This run uses the IHP SG13G2 PDK with a modified .lib file. The gates' delay, capacitance and power values were changed, so the results differ from those of the original IHP SG13G2. The other PDK files (.lef, .gds, wire RC) are unchanged.

===== src/rtl/multicycle_control_unit_if.sv =====
// Control bundle between the multicycle control unit and the datapath.
// The master side (control unit) consumes Run/opcode and drives every
// datapath control plus the debug/status outputs. The slave side is the
// datapath or a testbench.
interface multicycle_control_unit_if #(
    parameter int CNT_WIDTH = 16
);
    // Handshake and instruction input
    logic                 Run;
    logic [5:0]           opcode;

    // Datapath single-bit controls
    logic                 PC_write;
    logic                 Branch;
    logic                 Reg_write;
    logic                 Mem_to_reg;
    logic                 Reg_dst;
    logic                 IorD;
    logic                 Mem_write;
    logic                 IR_write;

    // Datapath mux selects and ALU operation
    logic [1:0]           PC_src;
    logic [1:0]           ALU_src_a;
    logic [1:0]           ALU_src_b;
    logic [3:0]           ALU_control;

    // Debug and status
    logic [3:0]           state_out;
    logic                 halted;
    logic                 illegal_op;
    logic [CNT_WIDTH-1:0] instr_count;

    modport master (
        input  Run, opcode,
        output PC_write, Branch, Reg_write, Mem_to_reg, Reg_dst, IorD,
               Mem_write, IR_write, PC_src, ALU_src_a, ALU_src_b,
               ALU_control, state_out, halted, illegal_op, instr_count
    );

    modport slave (
        output Run, opcode,
        input  PC_write, Branch, Reg_write, Mem_to_reg, Reg_dst, IorD,
               Mem_write, IR_write, PC_src, ALU_src_a, ALU_src_b,
               ALU_control, state_out, halted, illegal_op, instr_count
    );
endinterface


===== src/rtl/multicycle_control_unit.sv =====
// Moore control FSM for the multicycle CPU datapath. Sequences
// fetch/decode/execute/memory/writeback one instruction at a time,
// tracks retired instructions, flags undefined opcodes and parks in HALT.
module multicycle_control_unit #(
    parameter int CNT_WIDTH = 16
) (
    input  logic                           clk,
    input  logic                           rst,
    multicycle_control_unit_if.master      bus
);

    // Opcodes
    localparam logic [5:0] OP_ADD  = 6'h01;
    localparam logic [5:0] OP_SUB  = 6'h02;
    localparam logic [5:0] OP_AND  = 6'h03;
    localparam logic [5:0] OP_OR   = 6'h04;
    localparam logic [5:0] OP_SLT  = 6'h05;
    localparam logic [5:0] OP_NOR  = 6'h06;
    localparam logic [5:0] OP_ADDI = 6'h08;
    localparam logic [5:0] OP_ANDI = 6'h09;
    localparam logic [5:0] OP_ORI  = 6'h0A;
    localparam logic [5:0] OP_SLTI = 6'h0B;
    localparam logic [5:0] OP_LW   = 6'h10;
    localparam logic [5:0] OP_SW   = 6'h11;
    localparam logic [5:0] OP_BNE  = 6'h20;
    localparam logic [5:0] OP_J    = 6'h21;
    localparam logic [5:0] OP_HALT = 6'h3F;

    // ALU operation codes
    localparam logic [3:0] ALU_AND = 4'b0000;
    localparam logic [3:0] ALU_OR  = 4'b0001;
    localparam logic [3:0] ALU_ADD = 4'b0010;
    localparam logic [3:0] ALU_SUB = 4'b0110;
    localparam logic [3:0] ALU_SLT = 4'b0111;
    localparam logic [3:0] ALU_NOR = 4'b1100;

    localparam logic [CNT_WIDTH-1:0] CNT_ONE = CNT_WIDTH'(1);

    typedef enum logic [3:0] {
        S_IDLE     = 4'd0,
        S_FETCH    = 4'd1,
        S_DECODE   = 4'd2,
        S_EXEC_R   = 4'd3,
        S_EXEC_I   = 4'd4,
        S_ALU_WB   = 4'd5,
        S_MEM_ADDR = 4'd6,
        S_MEM_RD   = 4'd7,
        S_MEM_WB   = 4'd8,
        S_MEM_WR   = 4'd9,
        S_BRANCH   = 4'd10,
        S_JUMP     = 4'd11,
        S_HALT     = 4'd12
    } state_t;

    function automatic logic is_rtype(input logic [5:0] op);
        return (op == OP_ADD) || (op == OP_SUB) || (op == OP_AND) ||
               (op == OP_OR)  || (op == OP_SLT) || (op == OP_NOR);
    endfunction

    function automatic logic is_itype(input logic [5:0] op);
        return (op == OP_ADDI) || (op == OP_ANDI) ||
               (op == OP_ORI)  || (op == OP_SLTI);
    endfunction

    function automatic logic is_mem(input logic [5:0] op);
        return (op == OP_LW) || (op == OP_SW);
    endfunction

    // ANDI/ORI take the zero-extended immediate on ALU source B input 3.
    function automatic logic is_zext_imm(input logic [5:0] op);
        return (op == OP_ANDI) || (op == OP_ORI);
    endfunction

    // ALU operation for the R-type and I-type arithmetic/logic opcodes.
    function automatic logic [3:0] alu_for_op(input logic [5:0] op);
        logic [3:0] alu;
        case (op)
            OP_ADD, OP_ADDI: alu = ALU_ADD;
            OP_SUB:          alu = ALU_SUB;
            OP_AND, OP_ANDI: alu = ALU_AND;
            OP_OR,  OP_ORI:  alu = ALU_OR;
            OP_SLT, OP_SLTI: alu = ALU_SLT;
            OP_NOR:          alu = ALU_NOR;
            default:         alu = ALU_ADD;
        endcase
        return alu;
    endfunction

    state_t                 state_q, state_d;
    logic [CNT_WIDTH-1:0]   instr_count_q, instr_count_d;
    logic                   illegal_op_q, illegal_op_d;

    logic                   pc_write, branch, reg_write, mem_to_reg;
    logic                   reg_dst, iord, mem_write, ir_write, halted;
    logic [1:0]             pc_src, alu_src_a, alu_src_b;
    logic [3:0]             alu_control;

    // State, retired-instruction counter and sticky illegal flag registers.
    always_ff @(posedge clk or posedge rst) begin
        if (rst) begin
            state_q       <= S_IDLE;
            instr_count_q <= '0;
            illegal_op_q  <= 1'b0;
        end else begin
            state_q       <= state_d;
            instr_count_q <= instr_count_d;
            illegal_op_q  <= illegal_op_d;
        end
    end

    // Next-state selection; retire states count and sample Run here.
    always_comb begin
        logic retire;
        state_d       = state_q;
        instr_count_d = instr_count_q;
        illegal_op_d  = illegal_op_q;
        retire        = 1'b0;
        case (state_q)
            S_IDLE: begin
                if (bus.Run) state_d = S_FETCH;
            end
            S_FETCH: state_d = S_DECODE;
            S_DECODE: begin
                if (is_rtype(bus.opcode)) begin
                    state_d = S_EXEC_R;
                end else if (is_itype(bus.opcode)) begin
                    state_d = S_EXEC_I;
                end else if (is_mem(bus.opcode)) begin
                    state_d = S_MEM_ADDR;
                end else if (bus.opcode == OP_BNE) begin
                    state_d = S_BRANCH;
                end else if (bus.opcode == OP_J) begin
                    state_d = S_JUMP;
                end else if (bus.opcode == OP_HALT) begin
                    // HALT counts as retired on entry, then never leaves.
                    state_d       = S_HALT;
                    instr_count_d = instr_count_q + CNT_ONE;
                end else begin
                    // Undefined opcode: abandon it without retiring.
                    illegal_op_d = 1'b1;
                    state_d      = bus.Run ? S_FETCH : S_IDLE;
                end
            end
            S_EXEC_R:   state_d = S_ALU_WB;
            S_EXEC_I:   state_d = S_ALU_WB;
            S_MEM_ADDR: state_d = (bus.opcode == OP_LW) ? S_MEM_RD : S_MEM_WR;
            S_MEM_RD:   state_d = S_MEM_WB;
            S_ALU_WB, S_MEM_WB, S_MEM_WR, S_BRANCH, S_JUMP: retire = 1'b1;
            S_HALT:     state_d = S_HALT;
            default:    state_d = S_IDLE;
        endcase
        if (retire) begin
            instr_count_d = instr_count_q + CNT_ONE;
            state_d       = bus.Run ? S_FETCH : S_IDLE;
        end
    end

    // Moore outputs: datapath controls decoded from state (and opcode where the op matters).
    always_comb begin
        pc_write    = 1'b0;
        branch      = 1'b0;
        reg_write   = 1'b0;
        mem_to_reg  = 1'b0;
        reg_dst     = 1'b0;
        iord        = 1'b0;
        mem_write   = 1'b0;
        ir_write    = 1'b0;
        halted      = 1'b0;
        pc_src      = 2'd0;
        alu_src_a   = 2'd0;
        alu_src_b   = 2'd0;
        alu_control = 4'b0000;
        case (state_q)
            S_FETCH: begin
                // Load IR and advance PC to PC+1 through the ALU.
                ir_write    = 1'b1;
                pc_write    = 1'b1;
                alu_src_a   = 2'd0;
                alu_src_b   = 2'd1;
                alu_control = ALU_ADD;
                pc_src      = 2'd0;
            end
            S_DECODE: begin
                // Speculatively form the branch target PC+1+simm.
                alu_src_a   = 2'd0;
                alu_src_b   = 2'd2;
                alu_control = ALU_ADD;
            end
            S_EXEC_R: begin
                alu_src_a   = 2'd1;
                alu_src_b   = 2'd0;
                alu_control = alu_for_op(bus.opcode);
            end
            S_EXEC_I: begin
                alu_src_a   = 2'd1;
                alu_src_b   = is_zext_imm(bus.opcode) ? 2'd3 : 2'd2;
                alu_control = alu_for_op(bus.opcode);
            end
            S_ALU_WB: begin
                reg_write  = 1'b1;
                mem_to_reg = 1'b0;
                reg_dst    = is_rtype(bus.opcode);
            end
            S_MEM_ADDR: begin
                alu_src_a   = 2'd1;
                alu_src_b   = 2'd2;
                alu_control = ALU_ADD;
            end
            S_MEM_RD: begin
                iord = 1'b1;
            end
            S_MEM_WB: begin
                reg_write  = 1'b1;
                mem_to_reg = 1'b1;
                reg_dst    = 1'b0;
            end
            S_MEM_WR: begin
                iord      = 1'b1;
                mem_write = 1'b1;
            end
            S_BRANCH: begin
                // Datapath gates the PC load with the zero flag (rs != rt).
                alu_src_a   = 2'd1;
                alu_src_b   = 2'd0;
                alu_control = ALU_SUB;
                branch      = 1'b1;
                pc_src      = 2'd1;
            end
            S_JUMP: begin
                pc_write = 1'b1;
                pc_src   = 2'd2;
            end
            S_HALT: begin
                halted = 1'b1;
            end
            default: begin
            end
        endcase
    end

    assign bus.PC_write    = pc_write;
    assign bus.Branch      = branch;
    assign bus.Reg_write   = reg_write;
    assign bus.Mem_to_reg  = mem_to_reg;
    assign bus.Reg_dst     = reg_dst;
    assign bus.IorD        = iord;
    assign bus.Mem_write   = mem_write;
    assign bus.IR_write    = ir_write;
    assign bus.PC_src      = pc_src;
    assign bus.ALU_src_a   = alu_src_a;
    assign bus.ALU_src_b   = alu_src_b;
    assign bus.ALU_control = alu_control;
    assign bus.state_out   = state_q;
    assign bus.halted      = halted;
    assign bus.illegal_op  = illegal_op_q;
    assign bus.instr_count = instr_count_q;

endmodule


===== src/flat_wrapper.sv =====
// flat-port wrapper written by rule: the top's interface ports become plain ports
module multicycle_control_unit_flat 
#(
    parameter int CNT_WIDTH = 16
)
  (clk, rst, bus_Run, bus_opcode, bus_PC_write, bus_Branch, bus_Reg_write, bus_Mem_to_reg, bus_Reg_dst, bus_IorD, bus_Mem_write, bus_IR_write, bus_PC_src, bus_ALU_src_a, bus_ALU_src_b, bus_ALU_control, bus_state_out, bus_halted, bus_illegal_op, bus_instr_count);
  multicycle_control_unit_if #(.CNT_WIDTH(CNT_WIDTH)) bus_i ();
  input  logic clk;
  input  logic rst;
  input wire logic [$bits(bus_i.Run)-1:0] bus_Run;
  input wire logic [$bits(bus_i.opcode)-1:0] bus_opcode;
  output wire logic [$bits(bus_i.PC_write)-1:0] bus_PC_write;
  output wire logic [$bits(bus_i.Branch)-1:0] bus_Branch;
  output wire logic [$bits(bus_i.Reg_write)-1:0] bus_Reg_write;
  output wire logic [$bits(bus_i.Mem_to_reg)-1:0] bus_Mem_to_reg;
  output wire logic [$bits(bus_i.Reg_dst)-1:0] bus_Reg_dst;
  output wire logic [$bits(bus_i.IorD)-1:0] bus_IorD;
  output wire logic [$bits(bus_i.Mem_write)-1:0] bus_Mem_write;
  output wire logic [$bits(bus_i.IR_write)-1:0] bus_IR_write;
  output wire logic [$bits(bus_i.PC_src)-1:0] bus_PC_src;
  output wire logic [$bits(bus_i.ALU_src_a)-1:0] bus_ALU_src_a;
  output wire logic [$bits(bus_i.ALU_src_b)-1:0] bus_ALU_src_b;
  output wire logic [$bits(bus_i.ALU_control)-1:0] bus_ALU_control;
  output wire logic [$bits(bus_i.state_out)-1:0] bus_state_out;
  output wire logic [$bits(bus_i.halted)-1:0] bus_halted;
  output wire logic [$bits(bus_i.illegal_op)-1:0] bus_illegal_op;
  output wire logic [$bits(bus_i.instr_count)-1:0] bus_instr_count;
  assign bus_i.Run = bus_Run;
  assign bus_i.opcode = bus_opcode;
  assign bus_PC_write = bus_i.PC_write;
  assign bus_Branch = bus_i.Branch;
  assign bus_Reg_write = bus_i.Reg_write;
  assign bus_Mem_to_reg = bus_i.Mem_to_reg;
  assign bus_Reg_dst = bus_i.Reg_dst;
  assign bus_IorD = bus_i.IorD;
  assign bus_Mem_write = bus_i.Mem_write;
  assign bus_IR_write = bus_i.IR_write;
  assign bus_PC_src = bus_i.PC_src;
  assign bus_ALU_src_a = bus_i.ALU_src_a;
  assign bus_ALU_src_b = bus_i.ALU_src_b;
  assign bus_ALU_control = bus_i.ALU_control;
  assign bus_state_out = bus_i.state_out;
  assign bus_halted = bus_i.halted;
  assign bus_illegal_op = bus_i.illegal_op;
  assign bus_instr_count = bus_i.instr_count;
  multicycle_control_unit #(.CNT_WIDTH(CNT_WIDTH)) u_core (.clk(clk), .rst(rst), .bus(bus_i));
endmodule

===== config.mk =====
export PLATFORM = ihp-sg13g2
export DESIGN_NAME = multicycle_control_unit_flat
export DESIGN_NICKNAME = d
export VERILOG_FILES = /design/src/rtl/multicycle_control_unit_if.sv /design/src/rtl/multicycle_control_unit.sv /design/src/flat_wrapper.sv
export SDC_FILE = /design/constraint.sdc
export NUM_CORES = 1
export LEC_CHECK = 0
export BUFFER_PORTS_ARGS = -buffer_cell sg13g2_buf_2
export CORE_MARGIN = 35
export CORE_UTILIZATION = 58
export DETAILED_ROUTE_END_ITERATION = 8
export LIB_FILES = /design/modified/sg13g2_stdcell_typ_1p20V_25C.lib
export PLACE_DENSITY = 0.91
export SYNTH_ARGS = -nofsm -noshare
export SYNTH_HDL_FRONTEND = slang
export SYNTH_SLANG_ARGS = --single-unit

===== constraint.sdc =====
create_clock -name clk -period 2.25 [get_ports clk]
set_input_delay 0.45 -clock clk [delete_from_list [all_inputs] [get_ports clk]]
set_output_delay 0.45 -clock clk [all_outputs]
set_load 0.005 [all_outputs]

===== ihp-sg13g2_excerpts/config.mk =====
# Some lines of ihp-sg13g2/config.mk
# The design's config.mk overrides what is set with ?=.
export DONT_USE_CELLS += \
sg13g2_lgcp_1 \
sg13g2_sighold \
sg13g2_slgcp_1 \
sg13g2_dfrbp_2
export IO_PLACER_V ?= Metal2
export IO_PLACER_H ?= Metal3
export MIN_ROUTING_LAYER    ?= Metal2
export MAX_ROUTING_LAYER    ?= Metal5

===== ihp-sg13g2_excerpts/tech.lef =====
# Some lines of ihp-sg13g2/lef/sg13g2_tech.lef
LAYER Metal2
  TYPE ROUTING ;
  DIRECTION VERTICAL ;
  PITCH 0.48 ;
  WIDTH 0.20 ;
END Metal2
LAYER Metal3
  TYPE ROUTING ;
  DIRECTION HORIZONTAL ;
  PITCH 0.42 ;
  WIDTH 0.20 ;
END Metal3
LAYER Metal4
  TYPE ROUTING ;
  DIRECTION VERTICAL ;
  PITCH 0.48 ;
  WIDTH 0.20 ;
END Metal4
LAYER Metal5
  TYPE ROUTING ;
  DIRECTION HORIZONTAL ;
  PITCH 0.42 ;
  WIDTH 0.20 ;
END Metal5
# Some lines of ihp-sg13g2/lef/sg13g2_stdcell.lef
SITE CoreSite
  CLASS CORE ;
  SIZE 0.48 BY 3.78 ;
END CoreSite

===== ihp-sg13g2_excerpts/setRC.tcl =====
# Some lines of ihp-sg13g2/setRC.tcl
# Resistance in kohm and capacitance in pF, per um of wire. Final timing uses extracted values instead.
set_layer_rc -layer Metal2 -resistance 2.53519E-03 -capacitance 1.69121E-04
set_layer_rc -layer Metal3 -resistance 1.54329E-03 -capacitance 1.82832E-04
set_layer_rc -layer Metal4 -resistance 6.31424E-04 -capacitance 1.66454E-04
set_layer_rc -layer Metal5 -resistance 6.84051E-04 -capacitance 8.57431E-05
set_wire_rc -signal -resistance 2.07259E-03 -capacitance 1.73072E-04
set_wire_rc -clock -resistance 2.48603E-03 -capacitance 1.44812E-04

===== ihp-sg13g2_excerpts/modified/cells.lib =====
/* modified .lib: these are not the original PDK's values */
/* An excerpt, not the whole library; the values are the modified ones that the flow read. Cells:
   for some kinds of gate, the type with the most total area after synthesis (run 1). It also covers
   part of the worst setup path after layout (run 1). Delay tables are given for some arcs of that
   path, cut to the rows and columns near its slews and loads. Where several tables fit an arc's
   edges, the slowest sets its delay; tables that set no delay on this path are left out. The other
   tables are samples, cut to their first index points. Everything else is left out. */
/* /design/modified/sg13g2_stdcell_typ_1p20V_25C.lib (modified) */
library (sg13g2_stdcell_typ_1p20V_25C) {
  delay_model : table_lookup;
  capacitive_load_unit (1,pf);
  leakage_power_unit : "1pW";
  time_unit : "1ns";
  voltage_unit : "1V";
  nom_voltage : 1.2;
  power_lut_template (POWER_7x7ds1) {
    variable_1 : input_transition_time;
    variable_2 : total_output_net_capacitance;
  }
  lu_table_template (TIMING_DELAY_7x7ds1) {
    variable_1 : input_net_transition;
    variable_2 : total_output_net_capacitance;
  }
  power_lut_template (passive_POWER_7x1ds1) {
    variable_1 : input_transition_time;
  }
  cell (sg13g2_a21o_1) {
    area : 12.7008;
    cell_leakage_power : 115.556;
    pin (X) {
      direction : "output";
      function : "((A1*A2)+B1)";
      max_capacitance : 0.3;
      timing () {
        related_pin : "A2";
        timing_sense : positive_unate;
        timing_type : combinational;
        when : "!B1";
        cell_fall (TIMING_DELAY_7x7ds1) {
          index_1 ("0.0186, 0.0966");
          index_2 ("0.001, 0.0234");
          values ( \
            "0.0904977, 0.14853", \
            "0.118624, 0.177248" \
          );
        }
      }
    }
    pin (A1) {
      direction : "input";
      capacitance : 0.00214689;
      rise_capacitance : 0.00214088;
      fall_capacitance : 0.0021529;
    }
    pin (A2) {
      direction : "input";
      capacitance : 0.0022178;
      rise_capacitance : 0.0022526;
      fall_capacitance : 0.00218299;
    }
    pin (B1) {
      direction : "input";
      capacitance : 0.00207899;
      rise_capacitance : 0.00212981;
      fall_capacitance : 0.00202817;
    }
  }
  cell (sg13g2_a22oi_1) {
    area : 10.8486;
    pin (Y) {
      direction : "output";
      function : "!((A1*A2)+(B1*B2))";
      max_capacitance : 0.3;
      timing () {
        related_pin : "A2";
        timing_sense : negative_unate;
        timing_type : combinational;
        when : "(A1 * B1)";
        cell_fall (TIMING_DELAY_7x7ds1) {
          index_1 ("0.0186, 0.0966");
          index_2 ("0.001, 0.0234");
          values ( \
            "0.0435441, 0.129017", \
            "0.070714, 0.162616" \
          );
        }
      }
    }
    pin (A1) {
      direction : "input";
      capacitance : 0.00245185;
      rise_capacitance : 0.00243365;
      fall_capacitance : 0.00247005;
    }
    pin (A2) {
      direction : "input";
      capacitance : 0.0024456;
      rise_capacitance : 0.00248618;
      fall_capacitance : 0.00240502;
    }
    pin (B1) {
      direction : "input";
      capacitance : 0.00239992;
      rise_capacitance : 0.00250829;
      fall_capacitance : 0.00229155;
    }
    pin (B2) {
      direction : "input";
      capacitance : 0.00238216;
      rise_capacitance : 0.00243224;
      fall_capacitance : 0.00233208;
    }
  }
  cell (sg13g2_and2_1) {
    area : 9.072;
    cell_leakage_power : 116.969;
    pin (X) {
      direction : "output";
      function : "(A*B)";
      max_capacitance : 0.3;
      timing () {
        related_pin : "A";
        timing_sense : positive_unate;
        timing_type : combinational;
        cell_rise (TIMING_DELAY_7x7ds1) {
          index_1 ("0.0186, 0.0966, 0.174");
          index_2 ("0.001, 0.0234, 0.039");
          values ( \
            "0.0450823, 0.0918558, 0.121574", \
            "0.0669713, 0.114407, 0.144073", \
            "0.0813355, 0.129333, 0.159153" \
          );
        }
      }
    }
    pin (A) {
      direction : "input";
      capacitance : 0.0019832;
      rise_capacitance : 0.00198461;
      fall_capacitance : 0.00198178;
    }
    pin (B) {
      direction : "input";
      capacitance : 0.00197817;
      rise_capacitance : 0.00201981;
      fall_capacitance : 0.00193654;
    }
  }
  cell (sg13g2_buf_1) {
    area : 7.2576;
    cell_leakage_power : 119.142;
    pin (X) {
      direction : "output";
      function : "A";
      max_capacitance : 0.3;
    }
    pin (A) {
      direction : "input";
      capacitance : 0.00201442;
      rise_capacitance : 0.00204053;
      fall_capacitance : 0.0019883;
    }
  }
  cell (sg13g2_buf_2) {
    area : 9.072;
    pin (X) {
      direction : "output";
      function : "A";
      max_capacitance : 0.6;
      timing () {
        related_pin : "A";
        timing_sense : positive_unate;
        timing_type : combinational;
        cell_rise (TIMING_DELAY_7x7ds1) {
          index_1 ("0.0186, 0.0966, 0.174");
          index_2 ("0.001, 0.0468");
          values ( \
            "0.033641, 0.0757212", \
            "0.056105, 0.0988338", \
            "0.0706398, 0.114257" \
          );
        }
        cell_fall (TIMING_DELAY_7x7ds1) {
          index_1 ("0.0186, 0.0966, 0.174");
          index_2 ("0.001, 0.0468");
          values ( \
            "0.0366286, 0.0735408", \
            "0.0583972, 0.0960894", \
            "0.0727092, 0.111544" \
          );
        }
      }
    }
    pin (A) {
      direction : "input";
      capacitance : 0.00233114;
      rise_capacitance : 0.00237007;
      fall_capacitance : 0.00229221;
    }
  }
  cell (sg13g2_dfrbpq_1) {
    area : 48.9888;
    cell_leakage_power : 250.153;
    pin (Q) {
      direction : "output";
      function : "IQ";
      max_capacitance : 0.3;
      timing () {
        related_pin : "CLK";
        timing_sense : non_unate;
        timing_type : rising_edge;
        cell_rise (TIMING_DELAY_7x7ds1) {
          index_1 ("0.0186, 0.0966, 0.174");
          index_2 ("0.001, 0.0234");
          values ( \
            "0.162564, 0.230418", \
            "0.201638, 0.27009", \
            "0.228334, 0.29666" \
          );
        }
      }
    }
    pin (CLK) {
      direction : "input";
      capacitance : 0.00218805;
      rise_capacitance : 0.00234579;
      fall_capacitance : 0.00200402;
      internal_power () {
        rise_power (passive_POWER_7x1ds1) {
          index_1 ("0.0186, 0.0966");
          values ( \
            "0.0124829, 0.0120464" \
          );
        }
      }
    }
    pin (D) {
      direction : "input";
      capacitance : 0.0011215;
      rise_capacitance : 0.00111353;
      fall_capacitance : 0.00112948;
    }
    pin (RESET_B) {
      direction : "input";
      capacitance : 0.00401846;
      rise_capacitance : 0.00402631;
      fall_capacitance : 0.00401192;
    }
    ff (IQ,IQN) {
      clear : "RESET_B'";
      clocked_on : "CLK";
      next_state : "D";
    }
  }
  cell (sg13g2_inv_1) {
    area : 5.4432;
    cell_leakage_power : 44.1022;
    pin (Y) {
      direction : "output";
      function : "!(A)";
      max_capacitance : 0.3;
      timing () {
        related_pin : "A";
        timing_sense : negative_unate;
        timing_type : combinational;
        cell_rise (TIMING_DELAY_7x7ds1) {
          index_1 ("0.0186, 0.0966, 0.174");
          index_2 ("0.001, 0.0234, 0.039");
          values ( \
            "0.0195365, 0.0806521, 0.12173", \
            "0.0378417, 0.12101, 0.163725", \
            "0.0469863, 0.152978, 0.200675" \
          );
        }
      }
    }
    pin (A) {
      direction : "input";
      capacitance : 0.00189252;
      rise_capacitance : 0.00192667;
      fall_capacitance : 0.00185837;
    }
  }
  cell (sg13g2_nand2b_1) {
    area : 9.072;
    cell_leakage_power : 66.8814;
    pin (Y) {
      direction : "output";
      function : "!(!A_N*B)";
      max_capacitance : 0.3;
    }
    pin (A_N) {
      direction : "input";
      capacitance : 0.00172648;
      rise_capacitance : 0.00174952;
      fall_capacitance : 0.00170344;
    }
    pin (B) {
      direction : "input";
      capacitance : 0.00232953;
      rise_capacitance : 0.00242066;
      fall_capacitance : 0.00223842;
    }
  }
  cell (sg13g2_nand3_1) {
    area : 9.072;
    pin (Y) {
      direction : "output";
      function : "!(A*B*C)";
      max_capacitance : 0.3;
      timing () {
        related_pin : "B";
        timing_sense : negative_unate;
        timing_type : combinational;
        cell_fall (TIMING_DELAY_7x7ds1) {
          index_1 ("0.0186, 0.0966");
          index_2 ("0.001, 0.0234");
          values ( \
            "0.0415855, 0.147142", \
            "0.0618547, 0.173991" \
          );
        }
      }
    }
    pin (A) {
      direction : "input";
      capacitance : 0.00221742;
      rise_capacitance : 0.00224512;
      fall_capacitance : 0.00218973;
    }
    pin (B) {
      direction : "input";
      capacitance : 0.00231731;
      rise_capacitance : 0.00239848;
      fall_capacitance : 0.00223613;
    }
    pin (C) {
      direction : "input";
      capacitance : 0.00229396;
      rise_capacitance : 0.00238719;
      fall_capacitance : 0.00220073;
    }
  }
  cell (sg13g2_nor2_1) {
    area : 7.2576;
    cell_leakage_power : 50.5833;
    pin (Y) {
      direction : "output";
      function : "!(A+B)";
      max_capacitance : 0.3;
      timing () {
        related_pin : "A";
        timing_sense : negative_unate;
        timing_type : combinational;
        cell_rise (TIMING_DELAY_7x7ds1) {
          index_1 ("0.0186, 0.0966, 0.174");
          index_2 ("0.001, 0.0234, 0.039");
          values ( \
            "0.0251687, 0.10375, 0.157618", \
            "0.0393664, 0.122424, 0.176473", \
            "0.0470808, 0.138718, 0.193456" \
          );
        }
      }
      internal_power () {
        related_pin : "B";
        rise_power (POWER_7x7ds1) {
          index_1 ("0.0186, 0.0966, 0.174");
          index_2 ("0.001, 0.0234");
          values ( \
            "0.00148145, 0.00175854", \
            "0.00142613, 0.00159055", \
            "0.00152832, 0.00157588" \
          );
        }
      }
    }
    pin (A) {
      direction : "input";
      capacitance : 0.00212848;
      rise_capacitance : 0.00210853;
      fall_capacitance : 0.00214843;
    }
    pin (B) {
      direction : "input";
      capacitance : 0.00204334;
      rise_capacitance : 0.00209494;
      fall_capacitance : 0.00199174;
    }
  }
  cell (sg13g2_o21ai_1) {
    area : 9.072;
    cell_leakage_power : 102.578;
    pin (Y) {
      direction : "output";
      function : "!((A1+A2)*B1)";
      max_capacitance : 0.3;
      timing () {
        related_pin : "B1";
        timing_sense : negative_unate;
        timing_type : combinational;
        when : "(!A1 * A2)";
        cell_rise (TIMING_DELAY_7x7ds1) {
          index_1 ("0.0186, 0.0966");
          index_2 ("0.001, 0.0234, 0.039");
          values ( \
            "0.0154647, 0.0612792, 0.0921291", \
            "0.0294953, 0.086881, 0.118402" \
          );
        }
      }
      internal_power () {
        related_pin : "B1";
        rise_power (POWER_7x7ds1) {
          index_1 ("0.0186, 0.0966, 0.174");
          index_2 ("0.001, 0.0234, 0.039");
          values ( \
            "0.0019678, 0.00256453, 0.00255567", \
            "0.00178959, 0.00229028, 0.00233556", \
            "0.00196188, 0.0021222, 0.00228064" \
          );
        }
      }
    }
    pin (A1) {
      direction : "input";
      capacitance : 0.0030344;
      rise_capacitance : 0.00311776;
      fall_capacitance : 0.00295103;
    }
    pin (A2) {
      direction : "input";
      capacitance : 0.00300654;
      rise_capacitance : 0.00317479;
      fall_capacitance : 0.00283829;
    }
    pin (B1) {
      direction : "input";
      capacitance : 0.00288867;
      rise_capacitance : 0.00296966;
      fall_capacitance : 0.00280768;
    }
  }
  cell (sg13g2_or2_1) {
    area : 9.072;
    cell_leakage_power : 79.2775;
    pin (X) {
      direction : "output";
      function : "(A+B)";
      max_capacitance : 0.3;
      timing () {
        related_pin : "A";
        timing_sense : positive_unate;
        timing_type : combinational;
        cell_rise (TIMING_DELAY_7x7ds1) {
          index_1 ("0.0186, 0.0966");
          index_2 ("0.001, 0.0234");
          values ( \
            "0.0445297, 0.0966494", \
            "0.073889, 0.126422" \
          );
        }
      }
    }
    pin (A) {
      direction : "input";
      capacitance : 0.00190094;
      rise_capacitance : 0.00189366;
      fall_capacitance : 0.00190821;
    }
    pin (B) {
      direction : "input";
      capacitance : 0.00176878;
      rise_capacitance : 0.0018087;
      fall_capacitance : 0.00172886;
    }
  }
  cell (sg13g2_tielo) {
    area : 7.2576;
    cell_leakage_power : 37.0227;
    pin (L_LO) {
      direction : "output";
      function : "0";
    }
  }
  cell (sg13g2_xor2_1) {
    area : 14.5152;
    cell_leakage_power : 110.89;
    pin (X) {
      direction : "output";
      function : "(A^B)";
      max_capacitance : 0.3;
      timing () {
        related_pin : "A";
        timing_sense : positive_unate;
        timing_type : combinational;
        when : "!B";
        cell_rise (TIMING_DELAY_7x7ds1) {
          index_1 ("0.0186, 0.0966, 0.174");
          index_2 ("0.001, 0.0234");
          values ( \
            "0.0495664, 0.141892", \
            "0.0750044, 0.166862", \
            "0.0921923, 0.183614" \
          );
        }
      }
    }
    pin (A) {
      direction : "input";
      capacitance : 0.0053431;
      rise_capacitance : 0.00540669;
      fall_capacitance : 0.0052795;
    }
    pin (B) {
      direction : "input";
      capacitance : 0.00477612;
      rise_capacitance : 0.0048516;
      fall_capacitance : 0.00470064;
    }
  }
}

(results with the modified .lib)
Cells and area after synthesis (run 1), for the excerpt's cell types
cells by type
  cell type                      number  total area (um^2)
  dfrbpq_1                       21      1028.8
  nor2_1                         25      181.4
  o21ai_1                        16      145.2
  xor2_1                         10      145.2
  nand2b_1                       10      90.7
  inv_1                          15      81.6
  buf_1                          11      79.8
  nand3_1                        8       72.6
  a21o_1                         5       63.5
  or2_1                          7       63.5
  a22oi_1                        4       43.4
  and2_1                         4       36.3
  tielo                          1       7.3
  types not in the excerpt (15)  70      771.1
  all cells                      207     2810.4

Slew, load and delay along the final worst setup path (run 1)
Loads are pin plus wire capacitance. Wire resistance can move a delay away from a plain table lookup.

start of the path
  path kind = input to output
  input arrival = 0.4500 ns

arc by arc
  cell type  pins   edges       wire delay to the input (ns)  input slew (ns)  fanout  load (pF)  arc delay (ns)
  buf_2      A->X   rise->rise  0.0001                        0.0002           6       0.0273     0.0522
  xor2_1     A->X   rise->rise  0.0003                        0.0386           1       0.0041     0.0689
  a22oi_1    A2->Y  rise->fall  0.0000                        0.0427           1       0.0036     0.0620
  a21o_1     A2->X  fall->fall  0.0000                        0.0440           1       0.0074     0.1164
  o21ai_1    B1->Y  fall->rise  0.0001                        0.0354           1       0.0031     0.0229
  nand3_1    B->Y   rise->fall  0.0000                        0.0394           1       0.0034     0.0582
  buf_2      A->X   fall->fall  0.0000                        0.0450           1       0.0091     0.0505

at the end point
  arrival = 0.8819 ns
  required time = 1.8000 ns
  path slack = 0.9181 ns

(results with the modified .lib)
==> results of run 1 <==
[cell families after synthesis]
logic type / after synthesis
AND/OR/NAND/NOR: 107
AO/OA/AOI/OAI: 31
buffers and inverters: 28
flip-flops: 21
XOR/XNOR: 19
other: 1
[worst paths after layout]
path,endpoint,slack (ns)
min in group asynchronous,u_core.bus.instr_count[1]$_DFFE_PP0P_,0.64
worst min-delay path,u_core.bus.instr_count[15]$_DFFE_PP0P_,0.26
worst max-delay path,bus_ALU_control[1],0.92
max in group asynchronous,u_core.bus.instr_count[11]$_DFFE_PP0P_,1.35
worst min register to register,u_core.bus.instr_count[15]$_DFFE_PP0P_,0.26
worst max register to register,u_core.bus.instr_count[14]$_DFFE_PP0P_,1.21
[final cells by class]
class / count / area (µm²) / area share, %
multi-input cells: 157 / 1570 / 47.5
flip-flops and latches: 21 / 1030 / 31.0
repair buffers: 64 / 550 / 16.6
inverters: 15 / 81.6 / 2.46
clock buffers: 8 / 72.6 / 2.19
tie cells: 1 / 7.26 / 0.219
[power by group through the flow]
stage | Sequential (µW) | Clock [µW] | Combinational (µW)
final | 740 | 140 | 457
after detailed placement | 746 | 0 | 461
after global routing | 748 | 157 | 515
after global placement | 743 | 0 | 455
after floorplan | 737 | 0 | 242
after CTS | 742 | 144 | 465
[cells in the final DEF, fill, tap and decap left out, types with 7 or more instances in the layout]
cell type / count
xor2_1: 10
inv_1: 15
or2_1: 7
buf_2: 55
nand3_1: 8
nor3_1: 8
nor2_1: 25
dfrbpq_1: 21
nand2_1: 12
nor4_1: 7
nor2b_1: 11
o21ai_1: 16
nand2b_1: 10
buf_1: 17
xnor2_1: 9
[worst max-delay path: stages]
cell and delay, ns:
buf_2 0.05, xor2_1 0.07, a22oi_1 0.06, a21o_1 0.12, o21ai_1 0.02, nand3_1 0.06, buf_2 0.05
[routing by layer]
layer / GRT usage [%] / vias up / wire length, µm
Metal2: 10.5 / 700 / 3450
Metal1: - / 823 / -
Metal4: 0 / 0 / 47
Metal3: 7.28 / 15 / 2930
Metal5: 0 / - / 0
[stage by stage]
| stage | instance area, µm² | total power (µW) |
|---|---|---|
| after floorplan | 2810 | 979 |
| after global placement | 3240 | 1200 |
| after detailed placement | 3240 | 1210 |
| after CTS | 3310 | 1350 |
| after global routing | 3310 | 1420 |
| final | 3310 | 1340 |
[flip-flops by register name, summed over array words and instances, names as in the netlist]
name,flops
u_core.bus.instr_count,16
u_core.bus.state_out,4
u_core.bus.illegal_op,1
==> flow_summary.toml, run 1 <==
[setup_path]
end_kind = "output pin"
startpoint_type = "input port"
worstPathArrival_ns = 0.88
required_ns = 1.80
critPathLaunch = "bus_opcode[1]"
crit_fanout = 6
r2r_start = "u_core.bus.state_out[0]$_DFFE_PP0P_"
worstSetupPathType = "input port to output pin"
worst-r2r-cell-count = 8

[power]
clockPowerShare_pct = 10.4
cellPowerDensity_nw_per_um2 = 403
p_sw_uw = 363
vdd_drop_max_uv = 7940
seq_power_share_pct = 55.4
combinationalPowerShare_pct = 34.2
power_leakage_uw = 0.0589
swShare_pct = 27.2
p_int_uw = 974

[sta]
finalSetupTns_ns = 0
finClkSkew_ns = 0.00528
period_share_pct = 59.2
setup_ws_ns = 0.918
drv_fanout = 0
fmax_ghz = 0.751
min_period_ns = 1.33
final_max_slew_viol_count = 0
worst_slew_pin_slew_ns = 0.257
hold_slack_ns = 0.262
rsz0062_at_grt = "no"
hold_viol = 0
setup_violations = 0
slew_headroom_pct = 89.7

[run_status]
outcome = "finished clean"

[synthesis]
synth_most_common_cell = "nor2_1"
muxShareOfSynthArea_pct = 0
syn_nets = 216
yosysTopAreaCell = "dfrbpq_1"
synth_cell_types = 28
synth_ff_type = "dfrbpq_1"
seq_area_frac_synth_pct = 36.6
yosys-top-cells-area = "dfrbpq_1 37%, nor2_1 6.5%, o21ai_1 5.2%"
netlist.area_leader.share_pct = 36.6
yosysWarnings = 1
yosys.area_share.simple_pct = 35.1
synth_common_cells = "25 x nor2_1, 21 x dfrbpq_1, 16 x o21ai_1"
synth_xor_area_share_pct = 9.81
synth_compound_area_share_pct = 11.1
ys_ff_latch = 21
syn_inst = 207
avgSynthCellArea_um2 = 13.6
syn-cell-area_um2 = 2810
synth_comb_area_leader = "simple AND/OR/NAND/NOR gates"

[drt]
drc = 0
dr.first_iter.drc_count = 85
via_per_inst = 5.78
drtAntennaViolNets = 0
vias = 1538
wire_per_inst_um = 24.1
dr.pass1.iters = 4
routed_wl_mm = 6.42

[clock_network]
numCtsBuffers = 5
clock-sinks = 21
cts_htree_levels = 2
cts.path.max_buffers = 2
root_buffer = "buf_2"
clk_pin_slew_ns = 0.03
cts_tree = "done"
cts_resized = 0
post-cts-setup-buffers = 0
cts_hold_buf = 0
clock_latency_ns = 0.11

[placed_design]
routabilityCongestion = 0.505
dp_cells = 258
portBuffers = 47
place_ws_ns = 0.919
hpwl_mm = 5.42

[final_layout]
diodes = 0
drive_above_1_share_pct = 22.6
final_nets = 274
area_delta_synth_final_pct = 17.9
utilization_pct = 74.6
fill_cells = 225
fin_cells = 266

[global_route]
grt_max_degree = 9
grt_use_total_pct = 4.37
grt-ovfl-total = 0
grt_pass1_wl_mm = 9.72
grt_pass1_vias = 1515
antenna_found_initial = 0

[floorplan]
core.rowCount = 17
die_w_um = 140
taps = 0
dieHeight_um = 140
start_util_pct = 63.3
die_area_um2 = 19500
io_pins = 49
core_um2 = 4440

[min_path]
hold_depth = 1
hold_path.class = "flop to flop"
hp-start = "u_core.bus.instr_count[15]$_DFFE_PP0P_"

[run]
drv_cap = 0
Note: power is estimated with default switching activity, not from simulation.
==> run 2: changes to the inputs <==
Settings changed: CORE_UTILIZATION 58 to 54, PLACE_DENSITY 0.91 to 0.86.
Clock period 2.25 ns to 1.3 ns, I/O delays scaled along.
(results with the modified .lib)
==> run 2 against run 1 <==
Net effect: utilization decreased by 6.3 points; total power increased by 78%; first-iteration DRC count decreased by 16%; clock power increased by 130%; wire length increased by 2.1%; non-clock buffer count increased by 1; worst hold slack got worse by 0.0019 ns; critical endpoint is now bus_ALU_control[3]; largest cell class unchanged.
==> flow_summary.toml, run 2 (synthesized netlist as in run 1, its figures left out) <==
[run_status]
outcome = "finished clean"

[sta]
setup_violations = 0
drv_fanout = 0
final_max_slew_viol_count = 0
rsz0062_at_grt = "no"
finClkSkew_ns = 0.00430
hold_viol = 0
period_share_pct = 83.5
min_period_ns = 1.09
finalSetupTns_ns = 0
slew_headroom_pct = 89.3
worst_slew_pin_slew_ns = 0.268
hold_slack_ns = 0.260
fmax_ghz = 0.921

[global_route]
grt_pass1_wl_mm = 9.60
grt_max_degree = 9
antenna_found_initial = 0
grt_pass1_vias = 1508
grt-ovfl-total = 0
grt_use_total_pct = 4.25

[clock_network]
cts_hold_buf = 0
cts_htree_levels = 2
cts_tree = "done"
post-cts-setup-buffers = 0
clock_latency_ns = 0.11
clk_pin_slew_ns = 0.02
root_buffer = "buf_4"
cts_resized = 0
cts.path.max_buffers = 2
clock-sinks = 21
numCtsBuffers = 5

[min_path]
hold_path.class = "flop to flop"

[power]
power_leakage_uw = 0.0738
vdd_drop_max_uv = 7160
cellPowerDensity_nw_per_um2 = 712
finalPower_uw = 2380

[final_layout]
fin_cells = 267
final_nets = 275
diodes = 0
largest_register_ffs = 16
final_common_cell = "buf_2"
final_cell_mix = "50 x buf_2, 25 x nor2_1, 21 x dfrbpq_1, 18 x buf_1, 16 x o21ai_1"
drive_above_1_share_pct = 22.5
area_delta_synth_final_pct = 19.2

[floorplan]
core_um2 = 4900
io_pins = 49
die_area_um2 = 20200
dieHeight_um = 142
start_util_pct = 57.4
taps = 0
core.rowCount = 18
die_w_um = 142

[placed_design]
dp_cells = 259
routabilityCongestion = 0.538
hpwl_mm = 5.56
portBuffers = 47

[setup_path]
startpoint_type = "flop"
required_ns = 1.04
worstSetupPathType = "flop to output pin"
crit_fanout = 8
end_kind = "output pin"
worstPathArrival_ns = 0.83

[drt]
wire_per_inst_um = 24.5
dr.pass1.iters = 4
via_per_inst = 5.68
drtAntennaViolNets = 0
dr.first_iter.drc_count = 71
routed_wl_mm = 6.55
drc = 0
vias = 1517

[run]
drv_cap = 0
[run 2: changes by cell type in the layout (fill, tap and decap cells not counted), sizes merged]
cell	change
buf	+1
[run 2: through the flow]
step / util, % / instance area (µm²) / worst slack, ns
after CTS: 68.4 / 3350 / 0.209
final: 68.4 / 3350 / 0.214
after global routing: 68.4 / 3350 / 0.140
after detailed placement: 66.3 / 3250 / 0.295
after global placement: 66.3 / 3250 / 0.306
after floorplan: - / 2810 / 0.391
[run 2: final timing paths]
check	start	endpoint	slack (ns)	depth (start not counted)
worst max-delay path	u_core.bus.state_out[1]$_DFFE_PP0P_	bus_ALU_control[3]	0.21	6
worst min-delay path	u_core.bus.instr_count[15]$_DFFE_PP0P_	u_core.bus.instr_count[15]$_DFFE_PP0P_	0.26	1
worst max register to register	u_core.bus.instr_count[1]$_DFFE_PP0P_	u_core.bus.instr_count[14]$_DFFE_PP0P_	0.33	5
worst min register to register	u_core.bus.instr_count[15]$_DFFE_PP0P_	u_core.bus.instr_count[15]$_DFFE_PP0P_	0.26	1
max in group asynchronous	rst	u_core.bus.instr_count[15]$_DFFE_PP0P_	0.70	3
min in group asynchronous	rst	u_core.bus.illegal_op$_DFFE_PP0P_	0.46	2
[run 2: layer usage]
layer | global-route usage, % | routed length [µm] | share of wire (%)
Metal5 | 0 | 0 | 0
Metal4 | 0 | 60 | 0.92
Metal3 | 6.88 | 2820 | 43
Metal2 | 10.5 | 3670 | 56
[run 2: critical path, stage by stage, from the launching register on]
cell and delay, ns:
dfrbpq_1 0.24, buf_1 0.09, nor2b_1 0.10, a22oi_1 0.08, or2_1 0.11, nor3_1 0.06
buf_2 0.05
[run 2: power breakdown]
group	switching [µW]	total [µW]	internal [µW]
combinational	429	790	362
sequential	75.8	1280	1200
clock	125	318	193
total	629	2380	1760
[run 2: final cells by class]
class                           count  area (µm²)
Clock buffer                        8        99.8
Inverter                           15        81.6
Fill cell                         278        1550
Tie cell                            1        7.26
Sequential cell                    21        1030
Multi-Input combinational cell    157        1570
Timing Repair Buffer               65         557
==> run 3: changes to the inputs <==
Clock period 1.3 ns to 1 ns, I/O delays scaled along.
(results with the modified .lib)
==> run 3 against run 2 <==
Net effect: flip-flop and latch count is the same; non-clock buffer count rose by 4; sequential power increased by 30%; worst setup slack worse by 0.17 ns; sequential share of layout area is 0.28 points lower; critical path depth is 1 lower; combinational power up 32%; first-iteration DRC count grew 45%; worst hold slack worse by 0.0025 ns; via count grew 1.6%; die area unchanged; global-route usage rose by 0.10 points; critical path type unchanged.
==> flow_summary.toml, run 3 (synthesized netlist as in run 1, its figures left out) <==
[global_route]
grt_use_total_pct = 4.35
antenna_found_initial = 0
grt-ovfl-total = 0
grt_pass1_wl_mm = 9.87
grt_max_degree = 9
grt_pass1_vias = 1527

[floorplan]
start_util_pct = 57.4
dieHeight_um = 142
taps = 0
io_pins = 49
die_w_um = 142
die_area_um2 = 20200
core.rowCount = 18
core_um2 = 4900

[setup_path]
worstSetupPathType = "flop to output pin"
required_ns = 0.80
worst-r2r-cell-count = 6
worstPathArrival_ns = 0.75
r2r_slack_ns = 0.14
crit_fanout = 7
end_kind = "output pin"
startpoint_type = "flop"
critPathLaunch = "u_core.bus.state_out[1]$_DFFE_PP0P_"
r2r_start = "u_core.bus.state_out[0]$_DFFE_PP0P_"
endpoint = "bus_ALU_control[3]"
rr_endpoint = "u_core.bus.instr_count[11]$_DFFE_PP0P_"

[placed_design]
hpwl_mm = 5.41
routabilityCongestion = 0.538
portBuffers = 47
post_dp_cell_area_um2 = 3280

[sta]
min_period_ns = 0.953
final_max_slew_viol_count = 0
setup_violations = 0
drv_fanout = 0
fmax_ghz = 1.05
rsz0062_at_grt = "no"
slew_headroom_pct = 93.5
hold_viol = 0
finalSetupTns_ns = 0
finClkSkew_ns = 0.00473
worst_slew_pin_slew_ns = 0.164
period_share_pct = 95.3

[clock_network]
post-cts-setup-buffers = 0
cts_htree_levels = 2
numCtsBuffers = 5
clock-sinks = 21
clock_latency_ns = 0.11
cts_tree = "done"
cts_resized = 0
cts.path.max_buffers = 2
root_buffer = "buf_4"
cts_hold_buf = 0
clk_pin_slew_ns = 0.02

[drt]
dr.pass1.iters = 4
dr.first_iter.drc_count = 103
routed_wl_mm = 6.53
wire_per_inst_um = 24.1
drtAntennaViolNets = 0
via_per_inst = 5.69
drc = 0
vias = 1542

[final_layout]
fill_cells = 270
final_nets = 279
final_area_um2 = 3380
final_cell_mix = "51 x buf_2, 25 x nor2_1, 21 x buf_1, 21 x dfrbpq_1, 16 x o21ai_1"
drive_above_1_share_pct = 22.5
diodes = 0
largest_register_ffs = 16
area_delta_synth_final_pct = 20.3
final_common_cell = "buf_2"
multiInputGateArea_um2 = 1570
regArea_um2 = 1030

[power]
vdd_drop_max_uv = 8600
power_leakage_uw = 0.0744
cellPowerDensity_nw_per_um2 = 924

[run_status]
outcome = "finished clean"

[run]
drv_cap = 0

[min_path]
hold_depth = 1
hold_path.class = "flop to flop"
[run 3: cell count changes in the layout (fill, tap and decap cells not counted)]
cell	change
buf_2	+1
buf_1	+3
[run 3: metrics by stage]
step | std cells | setup WS (ns) | util [%] | power [µW] | hold slack (ns)
final | 271 | 0.0467 | 69.0 | 3120 | 0.257
after global routing | 271 | 0.00581 | 69.0 | 3330 | 0.276
after CTS | 271 | 0.0544 | 69.0 | 3160 | 0.260
after detailed placement | 263 | 0.0531 | 67.0 | 2740 | 0.254
after global placement | 263 | 0.0799 | 67.0 | 2730 | 0.253
after floorplan | 207 | 0.198 | - | 2200 | 0.250
[run 3: how the worst min path moves through the flow]
stage                                                      start                                endpoint
after floorplan           u_core.bus.instr_count[15]$_DFFE_PP0P_  u_core.bus.instr_count[15]$_DFFE_PP0P_
after global placement    u_core.bus.instr_count[15]$_DFFE_PP0P_  u_core.bus.instr_count[15]$_DFFE_PP0P_
after detailed placement  u_core.bus.instr_count[15]$_DFFE_PP0P_  u_core.bus.instr_count[15]$_DFFE_PP0P_
after CTS                 u_core.bus.instr_count[15]$_DFFE_PP0P_  u_core.bus.instr_count[15]$_DFFE_PP0P_
after global routing      u_core.bus.instr_count[15]$_DFFE_PP0P_  u_core.bus.instr_count[15]$_DFFE_PP0P_
final                     u_core.bus.instr_count[15]$_DFFE_PP0P_  u_core.bus.instr_count[15]$_DFFE_PP0P_
[run 3: per-layer routing]
metal	wire length (µm)	track usage [%]
Metal5	0	0
Metal4	57	0
Metal3	2850	6.85
Metal2	3620	11.0
[run 3: power breakdown]
group | switching [µW] | total (µW) | internal [µW]
clock | 158 | 409 | 251
sequential | 109 | 1670 | 1560
combinational | 556 | 1040 | 487
total | 823 | 3120 | 2300
[run 3: layout make-up]
type / instances / area share, %
Timing Repair Buffer: 69 / 17.4
Sequential cell: 21 / 30.4
Inverter: 15 / 2.42
Clock buffer: 8 / 2.95
Multi-Input combinational cell: 157 / 46.6
Tie cell: 1 / 0.215
[run 3: critical path, stage by stage, from the launching register on]
cell and delay (ns):
dfrbpq_1 0.24, nor2b_1 0.11, a22oi_1 0.08, or2_1 0.11, nor3_1 0.06, buf_2 0.05
